File: src/rtl/mem_port_arbiter.sv
// Shares one memory port between fetch (I) and load/store (D), data first; 2 cycles per zero-wait access.
// Backpressure: stopCPU freezes the pipeline until every pending port is served for the current step.
module mem_port_arbiter #(
  parameter int AW      = 32,
  parameter int DW      = 32,
  parameter int TIMEOUT = 255
) (
  input  logic          clk,
  input  logic          rst_n,
  input  logic          i_req,
  input  logic [AW-1:0] i_addr,
  output logic [DW-1:0] i_rdata,
  input  logic          d_req,
  input  logic          d_we,
  input  logic [AW-1:0] d_addr,
  input  logic [DW-1:0] d_wdata,
  output logic [DW-1:0] d_rdata,
  output logic          mem_req,
  output logic          mem_we,
  output logic [AW-1:0] mem_addr,
  output logic [DW-1:0] mem_wdata,
  input  logic [DW-1:0] mem_rdata,
  input  logic          mem_ready,
  output logic          stopCPU,
  output logic          err
);

  localparam int CW = $clog2(TIMEOUT + 1);
  localparam logic [CW-1:0] CNT_LAST = CW'(TIMEOUT - 1);

  typedef enum logic [1:0] {IDLE, D_ACC, I_ACC} state_t;

  state_t        r_state,     w_state;
  logic          r_mem_req,   w_mem_req;
  logic          r_mem_we,    w_mem_we;
  logic [AW-1:0] r_mem_addr,  w_mem_addr;
  logic [DW-1:0] r_mem_wdata, w_mem_wdata;
  logic [DW-1:0] r_i_rdata,   w_i_rdata;
  logic [DW-1:0] r_d_rdata,   w_d_rdata;
  logic          r_err,       w_err;
  logic          r_i_done,    w_i_done;
  logic          r_d_done,    w_d_done;
  logic [CW-1:0] r_cnt,       w_cnt;
  logic          w_stop;
  logic          w_finish;
  logic [DW-1:0] w_rd;

  assign w_stop    = (i_req & ~r_i_done) | (d_req & ~r_d_done);
  assign stopCPU   = w_stop;
  assign mem_req   = r_mem_req;
  assign mem_we    = r_mem_we;
  assign mem_addr  = r_mem_addr;
  assign mem_wdata = r_mem_wdata;
  assign i_rdata   = r_i_rdata;
  assign d_rdata   = r_d_rdata;
  assign err       = r_err;

  always_comb begin
    w_state     = r_state;
    w_mem_req   = r_mem_req;
    w_mem_we    = r_mem_we;
    w_mem_addr  = r_mem_addr;
    w_mem_wdata = r_mem_wdata;
    w_i_rdata   = r_i_rdata;
    w_d_rdata   = r_d_rdata;
    w_err       = r_err;
    w_i_done    = r_i_done;
    w_d_done    = r_d_done;
    w_cnt       = r_cnt;
    w_finish    = 1'b0;
    w_rd        = '0;

    // Step end clears the flags; a completion on the same edge (withdrawn request) still sets its flag.
    if (!w_stop) begin
      w_i_done = 1'b0;
      w_d_done = 1'b0;
    end

    case (r_state)
      IDLE: begin
        if (d_req & ~r_d_done) begin
          w_mem_addr  = d_addr;
          w_mem_wdata = d_wdata;
          w_mem_we    = d_we;
          w_mem_req   = 1'b1;
          w_state     = D_ACC;
        end else if (i_req & ~r_i_done) begin
          w_mem_addr  = i_addr;
          w_mem_we    = 1'b0;
          w_mem_req   = 1'b1;
          w_state     = I_ACC;
        end else begin
          w_mem_req   = 1'b0;
        end
      end
      D_ACC, I_ACC: begin
        // mem_ready has priority over the timeout on the same cycle.
        w_finish = mem_ready | (r_cnt == CNT_LAST);
        w_rd     = mem_ready ? mem_rdata : '0;
        if (w_finish) begin
          w_mem_req = 1'b0;
          w_mem_we  = 1'b0;
          w_cnt     = '0;
          w_state   = IDLE;
          if (!mem_ready) w_err = 1'b1;
          if (r_state == D_ACC) begin
            w_d_done = 1'b1;
            if (!r_mem_we) w_d_rdata = w_rd;
          end else begin
            w_i_done  = 1'b1;
            w_i_rdata = w_rd;
          end
        end else begin
          w_cnt = r_cnt + CW'(1);
        end
      end
      default: w_state = IDLE;
    endcase
  end

  always_ff @(posedge clk or negedge rst_n) begin
    if (!rst_n) begin
      r_state     <= IDLE;
      r_mem_req   <= 1'b0;
      r_mem_we    <= 1'b0;
      r_mem_addr  <= '0;
      r_mem_wdata <= '0;
      r_i_rdata   <= '0;
      r_d_rdata   <= '0;
      r_err       <= 1'b0;
      r_i_done    <= 1'b0;
      r_d_done    <= 1'b0;
      r_cnt       <= '0;
    end else begin
      r_state     <= w_state;
      r_mem_req   <= w_mem_req;
      r_mem_we    <= w_mem_we;
      r_mem_addr  <= w_mem_addr;
      r_mem_wdata <= w_mem_wdata;
      r_i_rdata   <= w_i_rdata;
      r_d_rdata   <= w_d_rdata;
      r_err       <= w_err;
      r_i_done    <= w_i_done;
      r_d_done    <= w_d_done;
      r_cnt       <= w_cnt;
    end
  end

endmodule

File: config.mk
export PLATFORM = ihp-sg13g2
export DESIGN_NAME = mem_port_arbiter
export DESIGN_NICKNAME = d
export VERILOG_FILES = /design/src/rtl/mem_port_arbiter.sv
export SDC_FILE = /design/constraint.sdc
export NUM_CORES = 1
export LEC_CHECK = 0
export BUFFER_PORTS_ARGS = -buffer_cell sg13g2_buf_2
export CAP_MARGIN = 20
export CORE_MARGIN = 20
export CORE_UTILIZATION = 50
export DETAILED_ROUTE_END_ITERATION = 16
export HOLD_SLACK_MARGIN = 0.02
export MAX_ROUTING_LAYER = Metal4
export PLACE_DENSITY = 0.82
export SYNTH_ARGS = -nofsm -noshare
export SYNTH_HDL_FRONTEND = slang
export SYNTH_SLANG_ARGS = --single-unit
File: constraint.sdc
create_clock -name clk -period 1.65 [get_ports clk]
set_clock_uncertainty 0.15 [all_clocks]
set_input_delay 0.165 -clock clk [delete_from_list [all_inputs] [get_ports clk]]
set_output_delay 0.165 -clock clk [all_outputs]
set_load 0.01 [all_outputs]
==> results of run 1 <==
==> through the flow <==
step / TNS, ns / cell area, um^2 / hold WS [ns]
5_1_grt: -0.0664 / 17700 / 0.0671
3_3_place_gp: 0 / 14000 / 0.138
2_1_floorplan: 0 / 11400 / 0.112
6_report: 0 / 17700 / 0.0678
4_1_cts: 0 / 17700 / 0.0416
3_5_place_dp: 0 / 14000 / 0.141
==> worst max-delay path: stages, from the launching register on <==
cell	delay, ns
dfrbpq_1	0.19
nor2b_2	0.10
buf_4	0.16
buf_1	0.16
mux2_1	0.20
dlygate4sd3_1	0.40
mux2_1	0.13
==> flip-flops by register name (all words and copies together) (netlist names) <==
name / flops
d_rdata: 32
i_rdata: 32
mem_addr: 32
mem_wdata: 32
r_cnt: 8
r_state: 2
err: 1
mem_req: 1
mem_we: 1
r_d_done: 1
r_i_done: 1
==> power by group through the flow <==
| stage | clock network [mW] | registers [mW] | logic (mW) |
|---|---|---|---|
| CTS | 4.16 | 7.57 | 4.46 |
| floorplan | 0 | 7.70 | 2.20 |
| global placement | 0 | 7.54 | 4.09 |
| global route | 4.36 | 7.75 | 4.97 |
| detailed placement | 0 | 7.57 | 4.24 |
| finish | 4.17 | 7.64 | 4.65 |
==> cell type report <==
| class | count | area [um^2] | area share [%] |
|---|---|---|---|
| Timing Repair Buffer | 472 | 5200 | 29.3 |
| Multi-Input combinational cell | 291 | 3570 | 20.1 |
| Inverter | 71 | 386 | 2.18 |
| Clock buffer | 49 | 1500 | 8.48 |
| Clock inverter | 15 | 81.6 | 0.460 |
| Sequential cell | 143 | 7010 | 39.5 |
==> metal layers <==
metal / wire length (um) / GRT usage (%) / part of all wire, % / vias up
Metal5: 0 / - / 0 / -
Metal4: 1880 / 1.39 / 5.3 / 0
Metal3: 15600 / 19.4 / 44 / 244
Metal2: 18200 / 32.2 / 51 / 3003
Metal1: - / - / - / 2942
==> worst max-delay path by stage <==
stage	start	end	depth (start not counted)	slack (ns)
after global placement	d_req	mem_addr[23]	6	0.25
after floorplan	r_cnt[1]	i_rdata[10]	7	0.46
final	r_d_done	mem_addr[2]	6	0.04
after CTS	r_d_done	mem_addr[2]	6	0.03
after global routing	r_state[0]	mem_wdata[23]	6	-0.02
after detailed placement	r_state[0]	mem_wdata[23]	6	0.17
==> synth_stat cells, types with 4 or more instances <==
cell type | number | area share, %
dfrbpq_1 | 143 | 61
mux2_1 | 96 | 15
o21ai_1 | 74 | 5.9
inv_1 | 71 | 3.4
nand3_1 | 68 | 5.4
buf_1 | 13 | 0.83
buf_2 | 12 | 0.95
nand2_1 | 10 | 0.63
buf_8 | 9 | 1.9
a21oi_1 | 5 | 0.40
nand2b_1 | 5 | 0.40
a22oi_1 | 4 | 0.38
buf_4 | 4 | 0.51
nor2b_1 | 4 | 0.32
==> logic make-up (layout without fill, tap and decap cells) <==
| family | after synthesis | in the layout | share of synthesized area [%] |
|---|---|---|---|
| DFF | 143 | 143 | 61.3 |
| buffers and inverters | 109 | 607 | 7.52 |
| and+or+nand+nor | 102 | 102 | 8.06 |
| muxes | 96 | 96 | 15.2 |
| AOI/OAI and AO/OA | 88 | 88 | 7.25 |
| xor gates and xnor gates | 5 | 5 | 0.635 |
==> repair_timing <==
action	CTS	global route
resized for setup	0	3
endpoints found under the setup margin	0	14
hold endpoints to repair	132	0
setup buffers	0	0
hold buffers	132	0
==> flow_metrics.py, run 1 <==
metrics = {
    "power_and_ir_drop": {
        "vdd_drop_max_mv": 10.4,
        "p_comb_share_pct": 28.2,
        "seqPwrFrac_pct": 46.4,
        "p_sw_share_pct": 25.7,
        "p_switching_mw": 4.23,
        "power_mw": 16.5,
        "pwr-share-clk_pct": 25.4,
        "p_int_mw": 12.2,
        "p_per_area_nw_per_um2": 927,
        "power_leakage_nw": 486,
    },
    "logic_synthesis": {
        "avgSynthCellArea_um2": 21.1,
        "syn_nets": 677,
        "ys_ff_latch": 143,
        "synthesis.instances": 543,
        "yosysWarningCount": 1,
        "ys_seq_area_share_pct": 61.3,
        "synth_area_um2": 11400,
        "ys_types": 28,
        "ys.flop_type": "dfrbpq_1",
    },
    "clock_network": {
        "cts_tree": "done",
        "ctsHtreeMaxLevel": 5,
        "clk_latency_ns": 0.36,
        "cts-buffers-inserted": 49,
        "clkTransAtPathRegs_ns": 0.03,
        "clockRootBuffer": "buf_8",
        "clockBufferDepth": 3,
        "cts_sinks": 143,
    },
    "min_path": {
        "hold_path_end": "mem_we",
        "hold_path.class": "input port to flop",
        "min-delay-start": "d_req",
        "whs_path_depth": 5,
    },
    "setup_path": {
        "critPathLaunchType": "flop",
        "end_kind": "flop",
        "critical_path_arrival_ns": 1.70,
        "cp_max_fo": 8,
        "worstSetupPathType": "flop to flop",
        "rr_worst_depth": 6,
        "required_ns": 1.74,
        "regToRegSetupSlack_ns": 0.04,
        "r2r_start": "r_d_done",
        "r2r-end": "mem_addr[2]",
    },
    "detailed_routing": {
        "routed_wl_um": 35700,
        "drtPass1Iterations": 4,
        "drtIter0Drc": 447,
        "vias": 6189,
        "drc_errors": 0,
        "wl_per_cell_um": 34.3,
        "antenna_left": 0,
        "avgViaCountPerCell": 5.95,
    },
    "floorplanning": {
        "io_pins": 266,
        "rows": 39,
        "core_area_um2": 22200,
        "num_tap_cells": 0,
        "die_w_um": 191,
        "dieHeight_um": 191,
        "initial_core_util_pct": 51.4,
        "die_area_um2": 36600,
    },
    "timing": {
        "slew_violations": 0,
        "finalHoldViolations": 0,
        "worst_pin_slew_ns": 0.394,
        "period_needed_ns": 1.61,
        "setup_ws_ns": 0.0401,
        "clock.fmax_mhz": 621,
        "rsz0062_at_grt": "true",
        "finalCritPeriodShare_pct": 97.6,
        "drv_fanout": 1,
        "setup_viol": 0,
        "relSlewSlack_pct": 84.3,
    },
    "global_route": {
        "grtUsageTotal_pct": 17.8,
        "grt_overflow": 0,
        "grt_max_degree": 17,
        "grt_pass1_vias": 6508,
        "grt_pass1_wl_um": 52400,
        "antenna_found_initial": 0,
    },
    "cells_and_area": {
        "final_common_cell": "buf_2",
        "n_fill_cell": 721,
        "instances_no_fill": 1041,
        "mostFrequentLayoutCells": "271 x buf_2, 143 x dfrbpq_1, 132 x dlygate4sd3_1",
        "final_nets": 1162,
        "drive_above_1_share_pct": 32.2,
        "diodes": 0,
        "fin_util_pct": 79.9,
        "area_growth_pct": 55.2,
    },
    "run_status": {
        "violations": "fanout limit",
        "status": "complete, but fails checks",
    },
    "placement": {
        "pre_cts_ws_ns": 0.168,
        "finalWeightedCongestion": 0.816,
        "io_buffers": 265,
        "dp.cells": 845,
        "dp_hpwl_um": 22000,
    },
    "flow_run": {
        "max_cap_violations": 0,
    },
}
Power figures use the tool's default switching activity.
==> inputs of run 2 (changes only) <==
--- a/config.mk
+++ b/config.mk
@@ -7,12 +7,14 @@
 export LEC_CHECK = 0
 export BUFFER_PORTS_ARGS = -buffer_cell sg13g2_buf_2
 export CAP_MARGIN = 20
+export CELL_PAD_IN_SITES_DETAIL_PLACEMENT = 0
+export CELL_PAD_IN_SITES_GLOBAL_PLACEMENT = 1
 export CORE_MARGIN = 20
-export CORE_UTILIZATION = 50
+export CORE_UTILIZATION = 40
 export DETAILED_ROUTE_END_ITERATION = 16
 export HOLD_SLACK_MARGIN = 0.02
 export MAX_ROUTING_LAYER = Metal4
-export PLACE_DENSITY = 0.82
+export PLACE_DENSITY_LB_ADDON = 0.1
 export SYNTH_ARGS = -nofsm -noshare
 export SYNTH_HDL_FRONTEND = slang
 export SYNTH_SLANG_ARGS = --single-unit
==> run 2 against run 1 <==
  * The run still ends with fanout limit unresolved
  * Sequential power decreased by 1%
  * Critical path depth increased by 3
  * Cell area increased by 0.15%
  * Utilization decreased by 16 points
  * Global-route usage decreased by 4.9 points
  * Flip-flop and latch count unchanged
  * Non-clock buffer count increased by 5
  * Final cell count increased by 0.48%
  * Power decreased by 2.3%
  * Combinational power decreased by 4.9%
  * Largest cell class unchanged
  * Largest power group unchanged
==> flow_metrics.py, run 2 (synthesized netlist as in run 1, its figures left out) <==
metrics = {
    "clock_network": {
        "clockBufferDepth": 3,
        "clk_latency_ns": 0.37,
        "clockRootBuffer": "buf_8",
        "ctsHtreeMaxLevel": 5,
        "cts_sinks": 143,
        "cts-buffers-inserted": 49,
        "postCtsSetupBuffers": 0,
        "cts_tree": "done",
        "clkTransAtPathRegs_ns": 0.02,
    },
    "power_and_ir_drop": {
        "vdd_drop_max_mv": 15.9,
        "p_comb_share_pct": 27.5,
        "seqPwrFrac_pct": 46.9,
        "p_int_mw": 12.2,
        "p_switching_mw": 3.86,
        "p_per_area_nw_per_um2": 905,
        "power_leakage_nw": 815,
        "pwr-share-clk_pct": 25.6,
        "p_sw_share_pct": 24.0,
    },
    "detailed_routing": {
        "routed.top_layer": "Metal4",
        "drc_errors": 0,
        "avgViaCountPerCell": 5.47,
        "drtPass1Iterations": 4,
        "wl_metal3_um": 14500,
        "drtIter0Drc": 232,
        "metal2_length_um": 15600,
        "wl_per_cell_um": 29.3,
        "vias": 5721,
        "antenna_left": 0,
        "route.metal4.wl_um": 564,
        "routed_wl_um": 30700,
    },
    "timing": {
        "clock.fmax_mhz": 627,
        "finalHoldViolations": 0,
        "slew_violations": 0,
        "rsz0062_at_grt": "false",
        "period_needed_ns": 1.59,
        "holdWs_ns": 0.0449,
        "finalCritPeriodShare_pct": 96.6,
        "relSlewSlack_pct": 84.8,
        "worst_pin_slew_ns": 0.381,
        "fin_tns_setup_ns": 0,
        "drv_fanout": 1,
        "setup_viol": 0,
    },
    "placement": {
        "dp.cells": 850,
        "finalWeightedCongestion": 0.788,
        "dp_hpwl_um": 22100,
        "io_buffers": 265,
    },
    "setup_path": {
        "rr_worst_depth": 6,
        "critPathLaunchType": "input port",
        "r2r_start": "r_state[1]",
        "startpoint": "i_req",
        "cp-endpoint": "mem_addr[17]",
        "cp_max_fo": 7,
        "regToRegSetupSlack_ns": 0.11,
        "worstSetupPathType": "input port to flop",
        "r2r-end": "mem_addr[17]",
        "end_kind": "flop",
        "required_ns": 1.75,
        "critical_path_arrival_ns": 1.69,
    },
    "floorplanning": {
        "die_w_um": 209,
        "dieHeight_um": 209,
        "rows": 44,
        "die_area_um2": 43700,
        "core_area_um2": 28000,
        "io_pins": 266,
        "initial_core_util_pct": 40.8,
        "num_tap_cells": 0,
    },
    "min_path": {
        "min-delay-start": "d_req",
        "whs_path_depth": 5,
        "hold_path.class": "input port to flop",
    },
    "cells_and_area": {
        "area_growth_pct": 55.5,
        "mostFrequentLayoutCells": "275 x buf_2, 143 x dfrbpq_1, 132 x dlygate4sd3_1",
        "diodes": 0,
        "final_nets": 1167,
        "final_common_cell": "buf_2",
        "drive_above_1_share_pct": 32.1,
        "instances_no_fill": 1046,
        "fin_util_pct": 63.4,
    },
    "run_status": {
        "violations": "fanout limit",
        "status": "complete, but fails checks",
    },
    "global_route": {
        "grtUsageTotal_pct": 13.0,
        "antenna_found_initial": 0,
        "grt_overflow": 0,
        "grt_max_degree": 17,
        "grt_pass1_wl_um": 46500,
        "grt_pass1_vias": 6415,
    },
    "flow_run": {
        "max_cap_violations": 0,
    },
}
run 2: changes by cell type in the layout (fill, tap and decap cells not counted), sizes merged:
cell and delta:
buf +5
run 2: per-layer routing:
| metal | up-vias | track usage, % |
|---|---|---|
| Metal1 | 2959 | - |
| Metal2 | 2683 | 22.1 |
| Metal3 | 79 | 15.7 |
| Metal4 | 0 | 0.272 |
| Metal5 | - | - |
run 2: worst min path at each step:
| stage | to | slack [ns] |
|---|---|---|
| after floorplan | d_rdata[0] | 0.11 |
| after global placement | err | 0.13 |
| after detailed placement | err | 0.13 |
| after CTS | mem_we | 0.05 |
| after global routing | r_i_done | 0.05 |
| final | r_state[0] | 0.04 |
run 2: repair_timing:
item,in CTS,in global routing
hold endpoints to repair,143,0
setup endpoints to repair,0,1
hold buffers,132,0
resized for setup,0,5
run 2: worst max-delay path, stage by stage:
cell and delay [ns]:
buf_2 0.06, dlygate4sd3_1 0.37, nor2b_2 0.10, or2_1 0.12
nand2_1 0.07, buf_2 0.13, buf_4 0.14, mux2_1 0.16
dlygate4sd3_1 0.38
run 2: layout make-up:
class | count | area, um^2
clock inverter | 15 | 81.6
fill | 1333 | 10200
sequential | 143 | 7010
inverter | 71 | 386
clock buffer | 49 | 1500
multi-input combinational | 291 | 3570
timing repair buffer | 477 | 5220
run 2: through the flow:
step / total power, mW / setup slack (ns) / cell area, um^2
finish: 16.1 / 0.0555 / 17800
global route: 16.9 / 0.0292 / 17800
CTS: 16.2 / 0.00578 / 17800
detailed placement: 11.8 / 0.241 / 14000
global placement: 11.7 / 0.275 / 14000
floorplan: 9.91 / 0.462 / 11400
run 2: power by group through the flow:
| stage | Combinational [mW] | Sequential (mW) | Clock [mW] |
|---|---|---|---|
| floorplan | 2.20 | 7.70 | 0 |
| finish | 4.42 | 7.55 | 4.12 |
| global placement | 4.17 | 7.56 | 0 |
| detailed placement | 4.23 | 7.57 | 0 |
| CTS | 4.43 | 7.56 | 4.18 |
| global route | 4.82 | 7.70 | 4.35 |
==> inputs of run 3 (changes only) <==
--- a/config.mk
+++ b/config.mk
@@ -7,7 +7,7 @@
 export LEC_CHECK = 0
 export BUFFER_PORTS_ARGS = -buffer_cell sg13g2_buf_2
 export CAP_MARGIN = 20
-export CELL_PAD_IN_SITES_DETAIL_PLACEMENT = 0
+export CELL_PAD_IN_SITES_DETAIL_PLACEMENT = 1
 export CELL_PAD_IN_SITES_GLOBAL_PLACEMENT = 1
 export CORE_MARGIN = 20
 export CORE_UTILIZATION = 40
==> run 3 against run 2 <==
  * The run still ends with fanout limit unresolved
  * Utilization down 0.058 points
  * Clock-buffer cell count unchanged
  * First-iteration DRC count is 47% higher
  * Die area did not move
  * Sequential power grew 0.9%
  * Clock power increased by 1%
  * Power up 1.5%
  * Combinational power is 3% higher
  * Worst hold slack gained 0.0051 ns
  * Critical endpoint is now mem_addr[1]
==> flow_metrics.py, run 3 (synthesized netlist as in run 1, its figures left out) <==
metrics = {
    "run_status": {
        "status": "complete, but fails checks",
        "violations": "fanout limit",
    },
    "clock_network": {
        "clk_latency_ns": 0.37,
        "cts-buffers-inserted": 49,
        "cts_tree": "done",
        "clkTransAtPathRegs_ns": 0.02,
        "postCtsSetupBuffers": 0,
        "clockRootBuffer": "buf_8",
        "cts_sinks": 143,
        "ctsHtreeMaxLevel": 5,
        "clockBufferDepth": 3,
    },
    "cells_and_area": {
        "fin_area_um2": 17800,
        "final_nets": 1167,
        "instances_no_fill": 1046,
        "fin_util_pct": 63.4,
        "area_growth_pct": 55.3,
        "diodes": 0,
        "mostFrequentLayoutCells": "274 x buf_2, 143 x dfrbpq_1, 132 x dlygate4sd3_1",
        "drive_above_1_share_pct": 31.7,
        "final_common_cell": "buf_2",
    },
    "min_path": {
        "hold_path.class": "input port to flop",
    },
    "placement": {
        "dp.cells": 850,
        "pre_cts_ws_ns": 0.222,
        "io_buffers": 265,
        "finalWeightedCongestion": 0.788,
        "dp_hpwl_um": 23300,
        "place_area_um2": 14000,
    },
    "setup_path": {
        "required_ns": 1.75,
        "r2r-end": "mem_addr[1]",
        "end_kind": "flop",
        "cp_max_fo": 6,
        "cp-endpoint": "mem_addr[1]",
        "r2r_start": "r_d_done",
        "regToRegSetupSlack_ns": 0.20,
        "critPathLaunchType": "flop",
        "worstSetupPathType": "flop to flop",
        "startpoint": "r_d_done",
        "critical_path_arrival_ns": 1.55,
        "rr_worst_depth": 5,
    },
    "detailed_routing": {
        "drtIter0Drc": 341,
        "wl_per_cell_um": 33.8,
        "drtPass1Iterations": 4,
        "route.metal4.wl_um": 651,
        "routed_wl_um": 35300,
        "antenna_left": 0,
        "drc_errors": 0,
        "metal2_length_um": 19300,
        "avgViaCountPerCell": 5.62,
        "vias": 5883,
        "wl_metal3_um": 15400,
    },
    "global_route": {
        "antenna_found_initial": 0,
        "grt_pass1_vias": 6657,
        "grt_pass1_wl_um": 52400,
        "grt_overflow": 0,
        "grt_max_degree": 17,
        "grtUsageTotal_pct": 14.9,
    },
    "floorplanning": {
        "io_pins": 266,
        "core_area_um2": 28000,
        "die_area_um2": 43700,
        "num_tap_cells": 0,
        "rows": 44,
        "die_w_um": 209,
        "dieHeight_um": 209,
        "initial_core_util_pct": 40.8,
    },
    "timing": {
        "finalHoldViolations": 0,
        "rsz0062_at_grt": "false",
        "drv_fanout": 1,
        "slew_violations": 0,
        "clock.fmax_mhz": 690,
        "fin_tns_setup_ns": 0,
        "setup_ws_ns": 0.201,
        "finalCritPeriodShare_pct": 87.8,
        "setup_viol": 0,
        "relSlewSlack_pct": 82.3,
        "period_needed_ns": 1.45,
        "holdWs_ns": 0.0499,
        "worst_pin_slew_ns": 0.445,
    },
    "power_and_ir_drop": {
        "p_per_area_nw_per_um2": 919,
        "power_leakage_nw": 711,
        "power_mw": 16.3,
        "vdd_drop_max_mv": 68.1,
    },
    "flow_run": {
        "max_cap_violations": 0,
    },
}
run 3: worst min path at each step:
stage | cells past startpoint | start | to
floorplan | 0 | rst_n | d_rdata[0]
global placement | 1 | err | err
detailed placement | 1 | err | err
CTS | 5 | d_req | mem_we
global route | 5 | d_req | mem_we
finish | 5 | d_req | mem_we
run 3: timing repair:
item	4_1_cts	5_1_grt
endpoints found under the hold margin	143	0
hold buffers	132	0
resized for setup	0	0
run 3: worst max-delay path, stage by stage, from the launching register on:
cell	delay (ns)
dfrbpq_1	0.18
nor2b_1	0.12
buf_1	0.19
mux2_1	0.20
dlygate4sd3_1	0.38
mux2_1	0.11
run 3: layout make-up:
cell class	count	area, um^2
Fill cell	1669	10300
Sequential cell	143	7010
Timing Repair Buffer	477	5210
Multi-Input combinational cell	291	3570
Clock buffer	49	1500
Inverter	71	386
Clock inverter	15	81.6
run 3: where the power goes:
group          internal (mW)  total [mW]  switching [mW]
clock                   2.90        4.17            1.27
combinational           2.36        4.54            2.18
sequential              6.94        7.62           0.680
run 3: metal layers:
metal | vias to the layer above | track usage [%] | share of wire [%]
Metal1 | 2952 | - | -
Metal2 | 2842 | 27.5 | 55
Metal3 | 89 | 16.2 | 44
Metal4 | 0 | 0.413 | 1.8
Metal5 | - | - | 0
